`config.mk`:
```
export PLATFORM = asap7
export DESIGN_NAME = key_debouncer
export DESIGN_NICKNAME = d
export VERILOG_FILES = /design/src/rtl/key_debouncer_pkg.sv /design/src/rtl/key_debounce_cell.sv /design/src/rtl/key_debouncer.sv
export SDC_FILE = /design/constraint.sdc
export NUM_CORES = 1
export LEC_CHECK = 0
export BUFFER_PORTS_ARGS = -buffer_cell BUFx3_ASAP7_75t_R
export CORE_UTILIZATION = 55
export CORNER = BC
export DETAILED_ROUTE_END_ITERATION = 16
export PLACE_DENSITY = 0.79
export REMOVE_ABC_BUFFERS = 1
export SKIP_CTS_REPAIR_TIMING = 1
export SLEW_MARGIN = 30
export SYNTH_ARGS = -nofsm -noshare
export SYNTH_HDL_FRONTEND = slang
export SYNTH_SLANG_ARGS = --single-unit
```
`constraint.sdc`:
```
# times in ps, capacitances in fF
create_clock -name CLOCK_50 -period 317 [get_ports CLOCK_50]
set_input_delay 63.4 -clock CLOCK_50 [delete_from_list [all_inputs] [get_ports CLOCK_50]]
set_output_delay 63.4 -clock CLOCK_50 [all_outputs]
set_load 5 [all_outputs]
```
`src/rtl/key_debouncer_pkg.sv`:
```
// Shared constants and state type for the push-button debouncer.
// Optional release pulses are enabled by KEY_DEBOUNCER_RELEASE_PULSE_EN.
package key_debouncer_pkg;

  localparam int   DEFAULT_DEBOUNCE_CYCLES = 1_000_000;
  localparam logic KEY_RELEASED            = 1'b1;

  typedef enum logic {
    UP   = 1'b0,
    DOWN = 1'b1
  } key_state_t;

endpackage

```
`src/rtl/key_debounce_cell.sv`:
```
// One key: two-flop synchronizer, stability counter, UP/DOWN state and edge pulses.
// Release pulse flop exists only when KEY_DEBOUNCER_RELEASE_PULSE_EN is defined.
module key_debounce_cell
  import key_debouncer_pkg::*;
#(
  parameter int DEBOUNCE_CYCLES = DEFAULT_DEBOUNCE_CYCLES
) (
  input  logic clk_i,
  input  logic rst_ni,
  input  logic key_raw_i,
  output logic level_o,
  output logic level_d_o,
  output logic press_o,
  output logic release_o
);

  localparam int             CW       = $clog2(DEBOUNCE_CYCLES + 1);
  localparam logic [CW-1:0]  CNT_LAST = CW'(DEBOUNCE_CYCLES - 1);

  logic          s1_q, s2_q;
  key_state_t    state_q, state_d;
  logic [CW-1:0] cnt_q, cnt_d;
  logic          press_q, press_d;
  logic          candidate;

`ifdef KEY_DEBOUNCER_RELEASE_PULSE_EN
  logic release_q, release_d;
`endif

  always_ff @(posedge clk_i or negedge rst_ni) begin
    if (!rst_ni) begin
      s1_q    <= KEY_RELEASED;
      s2_q    <= KEY_RELEASED;
      state_q <= UP;
      cnt_q   <= '0;
      press_q <= 1'b0;
`ifdef KEY_DEBOUNCER_RELEASE_PULSE_EN
      release_q <= 1'b0;
`endif
    end else begin
      s1_q    <= key_raw_i;
      s2_q    <= s1_q;
      state_q <= state_d;
      cnt_q   <= cnt_d;
      press_q <= press_d;
`ifdef KEY_DEBOUNCER_RELEASE_PULSE_EN
      release_q <= release_d;
`endif
    end
  end

  // Raw key is active-low; any agreeing sample discards the partial count.
  assign candidate = ~s2_q;

  always_comb begin
    state_d = state_q;
    cnt_d   = cnt_q;
    press_d = 1'b0;
`ifdef KEY_DEBOUNCER_RELEASE_PULSE_EN
    release_d = 1'b0;
`endif
    if (candidate == (state_q == DOWN)) begin
      cnt_d = '0;
    end else if (cnt_q == CNT_LAST) begin
      cnt_d = '0;
      if (state_q == UP) begin
        state_d = DOWN;
        press_d = 1'b1;
      end else begin
        state_d = UP;
`ifdef KEY_DEBOUNCER_RELEASE_PULSE_EN
        release_d = 1'b1;
`endif
      end
    end else begin
      cnt_d = cnt_q + 1'b1;
    end
  end

  assign level_o   = (state_q == DOWN);
  assign level_d_o = (state_d == DOWN);
  assign press_o   = press_q;

`ifdef KEY_DEBOUNCER_RELEASE_PULSE_EN
  assign release_o = release_q;
`else
  assign release_o = 1'b0;
`endif

endmodule

```
`src/rtl/key_debouncer.sv`:
```
// Debounces the active-low KEY bus into levels, press/release pulses and key_any.
// key_release is live only when KEY_DEBOUNCER_RELEASE_PULSE_EN is defined.
module key_debouncer
  import key_debouncer_pkg::*;
#(
  parameter int N_KEYS          = 4,
  parameter int DEBOUNCE_CYCLES = DEFAULT_DEBOUNCE_CYCLES
) (
  input  logic              CLOCK_50,
  input  logic              RESET_N,
  input  logic [N_KEYS-1:0] KEY,
  output logic [N_KEYS-1:0] key_level,
  output logic [N_KEYS-1:0] key_press,
  output logic [N_KEYS-1:0] key_release,
  output logic              key_any
);

  logic [N_KEYS-1:0] level_d;
  logic              key_any_q;

  genvar gi;
  generate
    for (gi = 0; gi < N_KEYS; gi++) begin : g_key
      key_debounce_cell #(
        .DEBOUNCE_CYCLES(DEBOUNCE_CYCLES)
      ) u_cell (
        .clk_i     (CLOCK_50),
        .rst_ni    (RESET_N),
        .key_raw_i (KEY[gi]),
        .level_o   (key_level[gi]),
        .level_d_o (level_d[gi]),
        .press_o   (key_press[gi]),
        .release_o (key_release[gi])
      );
    end
  endgenerate

  // Built from next-state levels so key_any moves in the same cycle as key_level.
  always_ff @(posedge CLOCK_50 or negedge RESET_N) begin
    if (!RESET_N) key_any_q <= 1'b0;
    else          key_any_q <= |level_d;
  end

  assign key_any = key_any_q;

endmodule
```
`asap7_excerpts/config.mk`:
```
# From asap7/config.mk (excerpt)
# A value set with ?= is a default, which the design's own settings replace.
export DONT_USE_CELLS          = *x1p*_ASAP7* *xp*_ASAP7*
export DONT_USE_CELLS          += SDF* ICG*
export IO_PLACER_H             ?= M4
export IO_PLACER_V             ?= M5
export MIN_ROUTING_LAYER       ?= M2
export MIN_CLK_ROUTING_LAYER   ?= M4
export MAX_ROUTING_LAYER       ?= M7
```
`asap7_excerpts/tech.lef`:
```
# From asap7/lef/asap7_tech_1x_201209.lef (excerpt)
LAYER M2
  TYPE ROUTING ;
  DIRECTION HORIZONTAL ;
  WIDTH 0.018 ;
  PITCH 0.045 0.036 ;
END M2
LAYER M3
  TYPE ROUTING ;
  DIRECTION VERTICAL ;
  PITCH 0.036 ;
  WIDTH 0.018 ;
END M3
LAYER M4
  TYPE ROUTING ;
  DIRECTION HORIZONTAL ;
  PITCH 0.048 ;
  WIDTH 0.024 ;
END M4
LAYER M5
  TYPE ROUTING ;
  DIRECTION VERTICAL ;
  PITCH 0.048 ;
  WIDTH 0.024 ;
END M5
LAYER M6
  TYPE ROUTING ;
  DIRECTION HORIZONTAL ;
  PITCH 0.064 ;
  WIDTH 0.032 ;
END M6
LAYER M7
  TYPE ROUTING ;
  DIRECTION VERTICAL ;
  PITCH 0.064 ;
  WIDTH 0.032 ;
  TYPE ROUTING ;
  DIRECTION VERTICAL ;
END M7
# From asap7/lef/asap7sc7p5t_28_R_1x_220121a.lef (excerpt)
SITE asap7sc7p5t
  CLASS CORE ;
  SIZE 0.054 BY 0.270 ;
END asap7sc7p5t
```
`asap7_excerpts/setRC.tcl`:
```
# From asap7/setRC.tcl (excerpt)
# Resistance in kohm and capacitance in fF, per um of wire. Final timing uses extracted values instead.
set_layer_rc -layer M2 -resistance 4.62311E-02 -capacitance 1.84542E-01
set_layer_rc -layer M3 -resistance 3.63251E-02 -capacitance 1.53955E-01
set_layer_rc -layer M4 -resistance 2.03083E-02 -capacitance 1.89434E-01
set_layer_rc -layer M5 -resistance 1.93005E-02 -capacitance 1.71593E-01
set_layer_rc -layer M6 -resistance 1.18619E-02 -capacitance 1.76146E-01
set_layer_rc -layer M7 -resistance 1.25311E-02 -capacitance 1.47030E-01
set_wire_rc -signal -resistance 3.23151E-02 -capacitance 1.73323E-01
set_wire_rc -clock -resistance 5.13971E-02 -capacitance 1.44549E-01
```
`asap7_excerpts/cells.lib`:
```
/* Parts of the Liberty data used for synthesis and timing (excerpt, values as in the source).
   Cells: for some kinds of gate, the type with the most instances after synthesis (run 1). Some
   cells of the worst setup path after synthesis (run 1) are included. Delay tables are given for
   some arcs of that path. The other tables are samples, cut to their first index points. Units and
   nominal conditions, the same in each file, are given once. Everything else is left out. */
/* asap7/lib/NLDM/asap7sc7p5t_SIMPLE_RVT_FF_nldm_211120.lib.gz */
library (asap7sc7p5t_SIMPLE_RVT_FF_nldm_250407) {
  delay_model : table_lookup;
  capacitive_load_unit (1,ff);
  leakage_power_unit : "1pW";
  time_unit : "1ps";
  voltage_unit : "1V";
  nom_temperature : 0;
  nom_voltage : 0.77;
  operating_conditions (FF_0.77_0) {
    process : 1;
    temperature : 0;
    voltage : 0.77;
  }
  lu_table_template (delay_template_7x7) {
    variable_1 : input_net_transition;
    variable_2 : total_output_net_capacitance;
  }
  power_lut_template (power_template_7x7) {
    variable_1 : input_transition_time;
    variable_2 : total_output_net_capacitance;
  }
  cell (AND2x2_ASAP7_75t_R) {
    area : 0.08748;
    pin (Y) {
      direction : output;
      function : "(A * B)";
      max_capacitance : 92.16;
      timing () {
        related_pin : "B";
        timing_sense : positive_unate;
        timing_type : combinational;
        cell_rise (delay_template_7x7) {
          index_1 ("5, 10, 20, 40, 80, 160, 320");
          index_2 ("1.44, 2.88, 5.76, 11.52, 23.04, 46.08, 92.16");
          values ( \
            "14.5526, 17.064, 21.3821, 29.3052, 44.6323, 75.0805, 135.871", \
            "16.0074, 18.5079, 22.8394, 30.7643, 46.0984, 76.553, 137.348", \
            "18.674, 21.1732, 25.5252, 33.439, 48.7714, 79.2408, 140.036", \
            "22.2, 24.7497, 29.1523, 37.1895, 52.5519, 83.0027, 143.811", \
            "26.787, 29.3834, 33.8191, 41.8233, 57.2419, 87.7866, 148.593", \
            "32.2677, 35.0826, 39.6322, 47.6557, 62.9111, 93.4601, 154.605", \
            "38.3376, 41.5458, 46.4652, 54.6509, 69.957, 100.328, 161.188" \
          );
        }
      }
    }
    pin (A) {
      direction : input;
      capacitance : 0.565527;
      rise_capacitance : 0.565527;
      fall_capacitance : 0.554236;
    }
    pin (B) {
      direction : input;
      capacitance : 0.577011;
      rise_capacitance : 0.576139;
      fall_capacitance : 0.577011;
    }
  }
  cell (AND3x1_ASAP7_75t_R) {
    area : 0.08748;
    cell_leakage_power : 64.4823;
    leakage_power () {
      value : 64.4823;
    }
    pin (Y) {
      direction : output;
      function : "(A * B * C)";
      max_capacitance : 46.08;
      internal_power () {
        related_pin : "C";
        rise_power (power_template_7x7) {
          index_1 ("5, 10, 20");
          index_2 ("0.72, 1.44");
          values ( \
            "0.362125, 0.371959", \
            "0.351447, 0.361175", \
            "0.34154, 0.347904" \
          );
        }
      }
    }
    pin (A) {
      direction : input;
      capacitance : 0.653322;
      rise_capacitance : 0.652422;
      fall_capacitance : 0.653322;
    }
    pin (B) {
      direction : input;
      capacitance : 0.612447;
      rise_capacitance : 0.612447;
      fall_capacitance : 0.601276;
    }
    pin (C) {
      direction : input;
      capacitance : 0.645417;
      rise_capacitance : 0.645417;
      fall_capacitance : 0.633478;
    }
  }
  cell (NAND2x1_ASAP7_75t_R) {
    area : 0.08748;
    cell_leakage_power : 73.0228;
    leakage_power () {
      value : 73.0228;
    }
    pin (Y) {
      direction : output;
      function : "(!A) + (!B)";
      max_capacitance : 46.08;
    }
    pin (A) {
      direction : input;
      capacitance : 1.07898;
      rise_capacitance : 1.07898;
      fall_capacitance : 1.04531;
    }
    pin (B) {
      direction : input;
      capacitance : 1.08055;
      rise_capacitance : 1.07894;
      fall_capacitance : 1.08055;
    }
  }
  cell (OR5x1_ASAP7_75t_R) {
    area : 0.11664;
    pin (Y) {
      direction : output;
      function : "(A) + (B) + (C) + (D) + (E)";
      max_capacitance : 46.08;
      timing () {
        related_pin : "E";
        timing_sense : positive_unate;
        timing_type : combinational;
        cell_fall (delay_template_7x7) {
          index_1 ("5, 10, 20, 40, 80, 160, 320");
          index_2 ("0.72, 1.44, 2.88, 5.76, 11.52, 23.04, 46.08");
          values ( \
            "31.5083, 34.6834, 39.835, 48.3359, 63.0679, 90.3514, 143.77", \
            "32.3439, 35.5111, 40.6736, 49.1681, 63.9006, 91.1815, 144.6", \
            "33.7983, 36.968, 42.1233, 50.6051, 65.3382, 92.6386, 146.06", \
            "36.176, 39.3605, 44.5211, 53.0345, 67.7755, 95.0875, 148.482", \
            "39.1863, 42.4702, 47.7857, 56.4203, 71.3412, 98.781, 152.188", \
            "43.464, 46.8916, 52.3713, 61.2829, 76.4368, 104.05, 157.606", \
            "50.9656, 54.6716, 60.5459, 69.905, 85.5438, 113.487, 167.243" \
          );
        }
      }
    }
    pin (A) {
      direction : input;
      capacitance : 0.56734;
      rise_capacitance : 0.56734;
      fall_capacitance : 0.565436;
    }
    pin (B) {
      direction : input;
      capacitance : 0.522478;
      rise_capacitance : 0.511084;
      fall_capacitance : 0.522478;
    }
    pin (C) {
      direction : input;
      capacitance : 0.520474;
      rise_capacitance : 0.508527;
      fall_capacitance : 0.520474;
    }
    pin (D) {
      direction : input;
      capacitance : 0.52088;
      rise_capacitance : 0.508005;
      fall_capacitance : 0.52088;
    }
    pin (E) {
      direction : input;
      capacitance : 0.561649;
      rise_capacitance : 0.547954;
      fall_capacitance : 0.561649;
    }
  }
}
/* asap7/lib/NLDM/asap7sc7p5t_SEQ_RVT_FF_nldm_220123.lib */
library (asap7sc7p5t_SEQ_RVT_FF_nldm_220123) {
  lu_table_template (delay_template_7x7) {
    variable_1 : input_net_transition;
    variable_2 : total_output_net_capacitance;
  }
  power_lut_template (passive_power_template_7x1) {
    variable_1 : input_transition_time;
  }
  cell (DFFASRHQNx1_ASAP7_75t_R) {
    area : 0.37908;
    leakage_power () {
      value : 190.671;
    }
    pin (QN) {
      direction : output;
      function : "IQN";
      max_capacitance : 46.08;
      timing () {
        related_pin : "CLK";
        timing_sense : non_unate;
        timing_type : rising_edge;
        cell_fall (delay_template_7x7) {
          index_1 ("5, 10, 20, 40, 80, 160, 320");
          index_2 ("0.72, 1.44, 2.88, 5.76, 11.52, 23.04, 46.08");
          values ( \
            "36.5224, 40.4407, 46.7566, 56.3899, 71.9257, 99.6584, 153.253", \
            "38.0546, 41.9779, 48.2945, 57.9249, 73.4601, 101.169, 154.744", \
            "40.8568, 44.7739, 51.0991, 60.73, 76.2625, 103.966, 157.508", \
            "45.0069, 48.9207, 55.2367, 64.8754, 80.4174, 108.155, 161.747", \
            "50.5199, 54.4289, 60.7485, 70.3828, 85.9414, 113.695, 167.257", \
            "57.7569, 61.6462, 67.9493, 77.5765, 93.1119, 120.851, 174.49", \
            "66.8251, 70.6945, 76.9778, 86.5942, 102.135, 129.85, 183.41" \
          );
        }
      }
    }
    pin (CLK) {
      direction : input;
      capacitance : 0.503152;
      rise_capacitance : 0.503152;
      fall_capacitance : 0.502958;
      internal_power () {
        when : "(!D * !RESETN * !SETN * !QN)";
        rise_power (passive_power_template_7x1) {
          index_1 ("5, 10, 20");
          values ( \
            "0.3345, 0.32966, 0.324972" \
          );
        }
      }
    }
    pin (D) {
      direction : input;
      capacitance : 0.623429;
      rise_capacitance : 0.623429;
      fall_capacitance : 0.620511;
    }
    pin (RESETN) {
      direction : input;
      capacitance : 0.802909;
      rise_capacitance : 0.802909;
      fall_capacitance : 0.800303;
    }
    pin (SETN) {
      direction : input;
      capacitance : 1.16446;
      rise_capacitance : 1.16211;
      fall_capacitance : 1.16446;
    }
    ff (IQN,IQNN) {
      clear : "!SETN";
      clocked_on : "CLK";
      next_state : "!D";
      preset : "!RESETN";
    }
  }
}
```
# --- Use of the excerpt's cells after synthesis (run 1) ---
synth_cell_usage:
  columns: ["lib_cell", "n", "total_area_um2"]
  rows:
  - ["DFFASRHQNx1", 97, 36.771]
  - ["AND3x1", 68, 5.949]
  - ["NAND2x1", 55, 4.811]
  - ["AND2x2", 18, 1.575]
  - ["OR5x1", 9, 1.050]
  - ["types not in the excerpt (14)", 171, 15.396]
  - ["total", 418, 65.552]

# --- Slew, load and delay along the worst setup path after synthesis (run 1) ---
# OpenSTA, ideal clock, no wires.
synth_path_start:
  path_type: "register -> register"
  launch_clk_at_ps: 0.0
synth_path_arcs:
  columns: ["lib_cell", "pins", "edges", "in_slew_ps", "fanout", "output_load_fF", "arc_delay_ps", "t_out_ps"]
  rows:
  - ["DFFASRHQNx1", "CLK -> QN", "rise -> fall", 0.0, 5, 4.02, 49.0, 49.0]
  - ["OR5x1", "E -> Y", "fall -> fall", 32.2, 6, 4.05, 47.0, 96.1]
  - ["OR4x1", "D -> Y", "fall -> fall", 28.3, 7, 4.70, 41.4, 137.5]
  - ["OR4x1", "B -> Y", "fall -> fall", 29.5, 4, 2.90, 36.4, 173.8]
  - ["OR3x1", "C -> Y", "fall -> fall", 21.1, 2, 1.68, 25.7, 199.6]
  - ["XOR2x2", "B -> Y", "fall -> rise", 13.5, 1, 0.58, 24.9, 224.4]
  - ["AND2x2", "B -> Y", "rise -> rise", 6.5, 1, 0.62, 13.6, 238.0]
synth_capture:
  arrival_time_ps: 238.0
  t_required_ps: 302.4
  slack_ps: 64.4

==> flow_summary.json, run 1 <==
{
  "status": "finished, final reports clean",
  "setup_ws_ps": 47.61,
  "synth.top_cells.by_area": "DFFASRHQNx1 56%, AND3x1 9.1%, NAND2x1 7.3%",
  "power_mw": 0.6427,
  "routed.top_layer": "M5",
  "yosys.area.top_type": "DFFASRHQNx1",
  "ys_warn_count": 1,
  "clk_pin_slew_ps": 20,
  "setup_viol": 0,
  "drc": 0,
  "finalNonFillerCells": 612,
  "drtAntennaViolNets": 0,
  "pre_cts_ws_ps": 53.78,
  "power_density_nw_per_um2": 8616,
  "skew_ps": 3.470,
  "place.gp.congestion": 0.5528,
  "syn_inst": 418,
  "fp-row-count": 40,
  "drv_slew": 0,
  "fmax_mhz": 3712,
  "initial_core_util_pct": 55.92,
  "cts_root_buf": "BUFx4",
  "antenna_cells": 0,
  "drive_above_1_share_pct": 19.55,
  "globalRouteTotalUtil_pct": 7.718,
  "rsz0062_at_grt": "false",
  "dr_wl_m3_um": 507,
  "coreArea_um2": 117.2,
  "drv_cap": 0,
  "worstSetupEndpointType": "flop",
  "synth-xor-area-share_pct": 4.404,
  "avgSynthCellArea_um2": 0.1568,
  "hold_path_class": "in2reg",
  "yosysSeqAreaShare_pct": 56.09,
  "synth_seq_cells": 97,
  "criticalPathCategory": "reg2reg",
  "grt_pass1_vias": 3748,
  "synth_top_area_share_pct": 56.09,
  "hold_ws_ps": 10.55,
  "num-nets-final": 534,
  "ir_drop_mv": 4.270,
  "drt-pass1-iter-count": 3,
  "ys_types": 19,
  "first_iter_violations": 125,
  "wirelength_um": 984,
  "place_inst": 597,
  "yosys.area_share.simple_pct": 32.74,
  "p_leak_nw": 32.43,
  "worst_ep_required_time_ps": 351,
  "die_h_um": 12.92,
  "fin_tns_setup_ps": 0,
  "cts.sinks": 97,
  "cpMostUsedCell": "OR4x1",
  "viasPerCell": 6.616,
  "wl_m2_um": 382,
  "arrival_ps": 304,
  "ios": 19,
  "critPathBufInv": 0,
  "critPathMaxFanout": 7,
  "syn-cell-area_um2": 65.55,
  "worst_pin_slew_ps": 145.9,
  "grt_max_degree": 53,
  "critPathSlowestCell": "DFFASRHQNx1",
  "die_x_um": 12.92,
  "cts_buffer_depth": 2,
  "die-area_um2": 166.8,
  "wl_per_cell_um": 1.608,
  "syn_to_final_growth_pct": 13.79,
  "synth_compound_area_share_pct": 2.914,
  "max_slew_margin_pct": 54.40,
  "synth-adder-area-share_pct": 0,
  "hpwlAfterDp_um": 697.1,
  "numCtsBuffers": 9,
  "critPathTopFamily": "simple AND/OR/NAND/NOR gates",
  "overflow": 0,
  "period_needed_ps": 269.4,
  "port_buffers": 14,
  "synth_comb_area_leader": "simple AND/OR/NAND/NOR gates",
  "cts_max_level": 3,
  "wl_m4_um": 69,
  "grt_pass1_wl_um": 1683,
  "crit_chain": "OR5x1 -> OR4x1 -> OR4x1 -> OR3x1 -> XOR2x2 -> AND2x2",
  "vias": 4049,
  "clkLatencyLatePin_ps": 49,
  "period_share_pct": 84.98,
  "cp_slowest_stage_delay_ps": 57,
  "cts_tree": "done",
  "finalHoldViolations": 0,
  "cp-start-kind": "flop"
}
-- layout make-up --
cell class	count	area (um2)
fillers	615	42.63
flip-flops and latches	97	36.77
multi-input cells	274	26.26
tie cells	101	4.418
well taps	80	2.333
clock buffers	15	2.143
repair buffers	16	1.400
inverters	29	1.268
-- per-layer routing --
layer,GRT usage (%),vias up
M1,-,1515
M2,18.07,2345
M3,15.48,166
M4,1.684,23
M5,2.882,0
M6,0,0
M7,0,-
-- metrics by stage --
| stage | util, % | area, um2 |
|---|---|---|
| global route | 63.63 | 74.59 |
| global placement | 61.80 | 72.45 |
| floorplan | - | 68.72 |
| finish | 63.63 | 74.59 |
| CTS | 63.63 | 74.59 |
| detailed placement | 61.80 | 72.45 |
-- final timing paths --
path | start | endpoint | slack (ps) | cells past startpoint
min reg2reg | g_key[1].u_cell.s1_q$_DFF_PN1_ | g_key[1].u_cell.s2_q$_DFF_PN1_ | 30 | 1
max reg2reg | g_key[2].u_cell.cnt_q[0]$_DFF_PN0_ | g_key[2].u_cell.cnt_q[19]$_DFF_PN0_ | 48 | 6
min in group asynchronous | RESET_N | g_key[3].u_cell.cnt_q[11]$_DFF_PN0_ | 24 | 1
min | KEY[3] | g_key[3].u_cell.s1_q$_DFF_PN1_ | 11 | 1
max | g_key[2].u_cell.cnt_q[0]$_DFF_PN0_ | g_key[2].u_cell.cnt_q[19]$_DFF_PN0_ | 48 | 6
max in group asynchronous | RESET_N | g_key[0].u_cell.cnt_q[6]$_DFF_PN0_ | 197 | 2
-- cell usage in the layout (no fill, tap or decap), types with 5 or more instances in the layout --
cell	count
OR4x1	13
XOR2x2	11
OR3x1	34
OR5x1	9
DFFASRHQNx1	97
INVx1	29
OA21x2	5
AND2x2	18
BUFx3	16
OR2x2	31
NAND2x1	55
XNOR2x2	7
OAI21x1	11
TIEHIx1	97
AND4x1	7
AND3x1	68
BUFx4	9
-- registers in the layout, indices dropped and copies added (netlist names) --
name and count:
g_key.u_cell.s2_q 4, g_key.u_cell.cnt_q 80, g_key.u_cell.s1_q 4, g_key.u_cell.press_o 4, g_key.u_cell.level_o 4, key_any 1
-- cell usage after synthesis, drive strengths merged --
master / n
OA211: 1
OAI21: 11
AND4: 7
OR2: 31
NOR2: 4
INV: 29
XNOR2: 7
OR5: 9
AND3: 68
XOR2: 11
DFFASRHQN: 97
OR3: 34
AND2: 18
BUF: 16
TIEHI: 1
NAND2: 55
OA21: 5
OR4: 13
TIELO: 1
-- cell families after synthesis --
logic type,after synthesis
simple gates,239
xor+xnor,18
compound gates,17
other cells,2
flops,97
buf+inv,45
-- power breakdown --
group / switching, mW / leakage, nW / internal [mW]
clock network: 0.144 / 1.83 / 0.174
logic: 0.0319 / 20.7 / 0.0138
registers: 0.00782 / 9.88 / 0.271
total: 0.184 / 32.4 / 0.459
Power figures use the tool's default switching activity.
==> inputs of run 2 (changes only) <==
PLACE_DENSITY = 0.82   (was 0.79)
clock period = 240 ps   (was 317 ps; I/O delays follow)
==> flow_summary.json, run 2 (same netlist as run 1, synthesis figures left out) <==
{
  "status": "finished, final reports clean",
  "n_fill_cell": 595,
  "die_h_um": 12.92,
  "hold_path_class": "in2reg",
  "regMostFlops": "g_key.u_cell.cnt_q",
  "crit_chain": "OR5x1 -> OR4x1 -> OR4x1 -> OR3x1 -> XOR2x2 -> AND2x2",
  "max_slew_margin_pct": 62.32,
  "rsz0062_at_grt": "false",
  "arrival_ps": 266,
  "p_leak_nw": 36.03,
  "clk_pin_slew_ps": 22,
  "criticalPathCategory": "reg2reg",
  "min-delay-start": "KEY[3]",
  "place.gp.congestion": 0.4918,
  "num-nets-final": 568,
  "globalRouteTotalUtil_pct": 8.178,
  "power_density_nw_per_um2": 10240,
  "largest_reg_flops": 80,
  "holdPathStages": 2,
  "critPathTopFamily": "simple AND/OR/NAND/NOR gates",
  "period_needed_ps": 230.9,
  "overflow": 0,
  "finalHoldViolations": 0,
  "cts_max_level": 3,
  "critPathSlowestCell": "DFFASRHQNx1",
  "power_mw": 0.7890,
  "drc": 0,
  "period_share_pct": 96.20,
  "rr_endpoint": "g_key[2].u_cell.cnt_q[19]$_DFF_PN0_",
  "grt_pass1_wl_um": 1798,
  "cp-start-kind": "flop",
  "antenna_cells": 0,
  "hpwlAfterDp_um": 774.4,
  "reg2regPathDepth": 6,
  "skew_ps": 3.589,
  "port_buffers": 14,
  "grt_max_degree": 44,
  "fin_util_pct": 65.72,
  "setup_viol": 0,
  "cp_slowest_stage_delay_ps": 47,
  "clkLatencyLatePin_ps": 49,
  "wirelength_um": 1047,
  "viasPerCell": 6.524,
  "worst_ep_required_time_ps": 275,
  "drive_above_1_share_pct": 24.51,
  "cts_buffer_depth": 2,
  "drv_cap": 0,
  "die_x_um": 12.92,
  "critPathBufInv": 0,
  "rr_startpoint": "g_key[2].u_cell.cnt_q[0]$_DFF_PN0_",
  "coreArea_um2": 117.2,
  "drt-pass1-iter-count": 3,
  "cts.sinks": 97,
  "fp-row-count": 40,
  "numCtsBuffers": 9,
  "cts_root_buf": "BUFx4",
  "cts_tree": "done",
  "worstSetupEndpointType": "flop",
  "critPathMaxFanout": 3,
  "initial_core_util_pct": 55.92,
  "drtAntennaViolNets": 0,
  "ios": 19,
  "ir_drop_mv": 8.642,
  "final_cell_mix": "97 x DFFASRHQNx1, 97 x TIEHIx1, 68 x AND3x1",
  "first_iter_violations": 87,
  "drv_slew": 0,
  "regToRegSetupSlack_ps": 9,
  "die-area_um2": 166.8,
  "syn_to_final_growth_pct": 17.53,
  "worst_pin_slew_ps": 120.6,
  "fmax_mhz": 4331,
  "wl_per_cell_um": 1.618,
  "cpMostUsedCell": "OR4x1",
  "crit_path_start": "g_key[2].u_cell.cnt_q[0]$_DFF_PN0_",
  "hold_end": "g_key[3].u_cell.s1_q$_DFF_PN1_",
  "grt_pass1_vias": 3989,
  "vias": 4221
}
## run 2: worst reg2reg max path, stage by stage (launching register included)
cell and delay [ps]:
DFFASRHQNx1 47, OR5x1 41, OR4x1 34, OR4x1 30
OR3x1 26, XOR2x2 26, AND2x2 14
## run 2: cell type report
type / count / area, um2 / share of cell area [%]
Tie cell: 101 / 4.418 / 5.734
Sequential cell: 97 / 36.77 / 47.73
Inverter: 29 / 1.268 / 1.646
Multi-Input combinational cell: 274 / 26.26 / 34.08
Timing Repair Buffer: 50 / 4.316 / 5.602
Clock buffer: 11 / 1.225 / 1.590
Clock inverter: 5 / 0.4520 / 0.5867
Tap cell: 80 / 2.333 / 3.028
## run 2: how the worst max path moves through the flow
stage               cells after the start  slack (ps)                             endpoint
floorplan                               6         -13  g_key[2].u_cell.cnt_q[19]$_DFF_PN0_
finish                                  6           9  g_key[2].u_cell.cnt_q[19]$_DFF_PN0_
CTS                                     6          11  g_key[2].u_cell.cnt_q[19]$_DFF_PN0_
detailed placement                      6          15  g_key[2].u_cell.cnt_q[19]$_DFF_PN0_
global placement                        6          19  g_key[3].u_cell.cnt_q[19]$_DFF_PN0_
global route                            6           6  g_key[2].u_cell.cnt_q[19]$_DFF_PN0_
## run 2: metal layers
layer  routed length, um  track usage (%)  up-vias
M1                     -                -     1584
M2                   376            18.52     2378
M3                   558            17.27      240
M4                    92            1.756       19
M5                    19            2.559        0
M6                     0                0        0
M7                     0                0        -
## run 2: report_power, final
part           leakage, nW  internal, mW  switching (mW)
combinational         24.9        0.0269          0.0495
clock                 1.30         0.137           0.212
sequential            9.88         0.358         0.00559
total                 36.0         0.522           0.267
## run 2: stage by stage
| stage | hold WS (ps) | instance area [um2] | setup WS [ps] | cells | setup TNS, ps |
|---|---|---|---|---|---|
| 2_1_floorplan | 22.21 | 68.72 | -12.65 | 501 | -17.41 |
| 3_3_place_gp | 31.00 | 75.07 | 19.09 | 627 | 0 |
| 3_5_place_dp | 31.62 | 75.07 | 15.48 | 627 | 0 |
| 4_1_cts | -6.940 | 76.75 | 10.80 | 643 | 0 |
| 5_1_grt | 2.982 | 77.04 | 6.198 | 647 | 0 |
| 6_report | 6.574 | 77.04 | 9.120 | 647 | 0 |
==> inputs of run 3 (changes only) <==
ABC_AREA = 1   (was not set)
==> flow_summary.json, run 3 <==
{
  "worst_pin_slew_ps": 91.98,
  "p_leak_nw": 42.47,
  "clk_pin_slew_ps": 22,
  "fp-row-count": 46,
  "die_x_um": 14.52,
  "first_iter_violations": 95,
  "max_slew_margin_pct": 71.26,
  "grt_pass1_wl_um": 2230,
  "synth.top_cells.by_area": "DFFASRHQNx1 43%, NOR2x1 9.3%, NAND2x1 8.8%",
  "antenna_cells": 0,
  "num-nets-final": 744,
  "vias": 5186,
  "clkLatencyLatePin_ps": 50,
  "power_density_nw_per_um2": 8361,
  "drt-pass1-iter-count": 4,
  "synth_seq_cells": 97,
  "ys_types": 35,
  "wl_per_cell_um": 1.535,
  "cts.sinks": 97,
  "rsz0062_at_grt": "false",
  "yosysSeqAreaShare_pct": 42.64,
  "arrival_ps": 236,
  "syn_to_final_growth_pct": 10.70,
  "worstSetupEndpointType": "flop",
  "avgSynthCellArea_um2": 0.1380,
  "cp-start-kind": "flop",
  "period_needed_ps": 198.8,
  "syn-cell-area_um2": 86.23,
  "ys_warn_count": 1,
  "place_inst": 815,
  "drv_slew": 0,
  "numCtsBuffers": 9,
  "final_cell_mix": "97 x DFFASRHQNx1, 97 x TIEHIx1, 93 x INVx1",
  "largest_reg_flops": 80,
  "criticalPathCategory": "reg2reg",
  "port_buffers": 14,
  "drive_above_1_share_pct": 16.96,
  "hold_ws_ps": 4.324,
  "fin_area_um2": 95.46,
  "dpl_cell_area_um2": 93.20,
  "syn_inst": 625,
  "die-area_um2": 210.8,
  "ios": 19,
  "skew_ps": 3.554,
  "die_h_um": 14.52,
  "ys.flop_type": "DFFASRHQNx1",
  "grt_pass1_vias": 5004,
  "hold_path_class": "in2async",
  "regMostFlops": "g_key.u_cell.cnt_q",
  "drv_cap": 0,
  "cts_root_buf": "BUFx4",
  "setup_viol": 0,
  "fmax_mhz": 5031,
  "overflow": 0,
  "wirelength_um": 1282,
  "grt_max_degree": 35,
  "critPathMaxFanout": 7,
  "globalRouteTotalUtil_pct": 7.935,
  "status": "finished, final reports clean",
  "synthTopCellsByCount": "97 x DFFASRHQNx1, 93 x INVx1, 92 x NOR2x1",
  "finalNonFillerCells": 835,
  "synthArstFlopShare_pct": 100.0,
  "place.gp.congestion": 0.5636,
  "drtAntennaViolNets": 0,
  "cts_buffer_depth": 2,
  "viasPerCell": 6.211,
  "initial_core_util_pct": 55.66,
  "yosys.area.top_type": "DFFASRHQNx1",
  "coreArea_um2": 154.9,
  "cts_tree": "done",
  "power_mw": 0.7981,
  "fin_tns_setup_ps": 0,
  "ir_drop_mv": 3.806,
  "worst_ep_required_time_ps": 277,
  "hpwlAfterDp_um": 997.9,
  "synth_most_common_cell": "DFFASRHQNx1",
  "finalHoldViolations": 0,
  "period_share_pct": 82.81,
  "drc": 0,
  "synth_top_area_share_pct": 42.64,
  "cts_max_level": 3
}
-- run 3: cell count changes after synthesis, moves of 23 or more --
| cell | delta |
|---|---|
| NOR2x1 | +88 |
| OR3x1 | -33 |
| OR2x2 | -28 |
| INVx1 | +64 |
| NAND2x1 | +32 |
| NAND3x1 | +23 |
-- run 3: worst paths after layout --
check / start / cells after the start / to / slack (ps)
worst min register to register: g_key[3].u_cell.s1_q$_DFF_PN1_ / 1 / g_key[3].u_cell.s2_q$_DFF_PN1_ / 28
worst min-delay path: RESET_N / 1 / g_key[2].u_cell.cnt_q[1]$_DFF_PN0_ / 4
worst max-delay path: g_key[1].u_cell.cnt_q[0]$_DFF_PN0_ / 6 / g_key[1].u_cell.cnt_q[9]$_DFF_PN0_ / 41
min in group CLOCK_50: KEY[0] / 2 / g_key[0].u_cell.s1_q$_DFF_PN1_ / 6
max in group asynchronous: RESET_N / 2 / g_key[1].u_cell.cnt_q[2]$_DFF_PN0_ / 167
worst max register to register: g_key[1].u_cell.cnt_q[0]$_DFF_PN0_ / 6 / g_key[1].u_cell.cnt_q[9]$_DFF_PN0_ / 41
-- run 3: cell type report --
type | count | area (um2)
Multi-Input combinational cell | 397 | 42.57
Clock buffer | 11 | 1.327
Tap cell | 92 | 2.683
Fill cell | 757 | 59.47
Clock inverter | 5 | 0.6415
Inverter | 109 | 5.088
Sequential cell | 97 | 36.77
Tie cell | 101 | 4.418
Timing Repair Buffer | 23 | 1.954
-- run 3: per-layer routing --
| metal | global-route usage (%) | part of all wire (%) | vias up | wire, um |
|---|---|---|---|---|
| M7 | 0 | 0 | - | 0 |
| M6 | 0 | 0 | 0 | 0 |
| M5 | 2.075 | 2.0 | 0 | 26 |
| M4 | 1.897 | 7.3 | 29 | 93 |
| M3 | 16.27 | 52 | 233 | 664 |
| M2 | 18.48 | 39 | 2892 | 497 |
| M1 | - | - | 2032 | - |
-- run 3: worst max-delay path, stage by stage, from the launching register on --
cell         delay [ps]
DFFASRHQNx1          55
NOR2x2               17
NAND2x2              22
NOR3x2               18
AO21x1               38
INVx3                13
AND3x4               20
-- run 3: report_power, final --
group | internal, mW | switching [mW] | leakage, nW
sequential | 0.357 | 0.00949 | 9.89
combinational | 0.0172 | 0.0504 | 31.2
clock | 0.150 | 0.214 | 1.39
-- run 3: kinds of logic (layout without fill, tap and decap cells) --
kind of cell / count (synthesis) / in the layout / share of synthesized area, %
AND/OR/NAND/NOR: 326 / 326 / 39.57
buffers and inverters: 129 / 148 / 7.880
flip-flops: 97 / 97 / 42.64
AO/OA/AOI/OAI: 56 / 56 / 6.983
XOR/XNOR: 15 / 15 / 2.824
other: 2 / 101 / 0.1015
-- run 3: metrics by stage --
step	worst slack, ps	utilization, %
global placement	48.54	60.15
finish	41.25	61.61
detailed placement	45.44	60.15
floorplan	52.61	-
CTS	42.30	61.42
global route	36.59	61.61
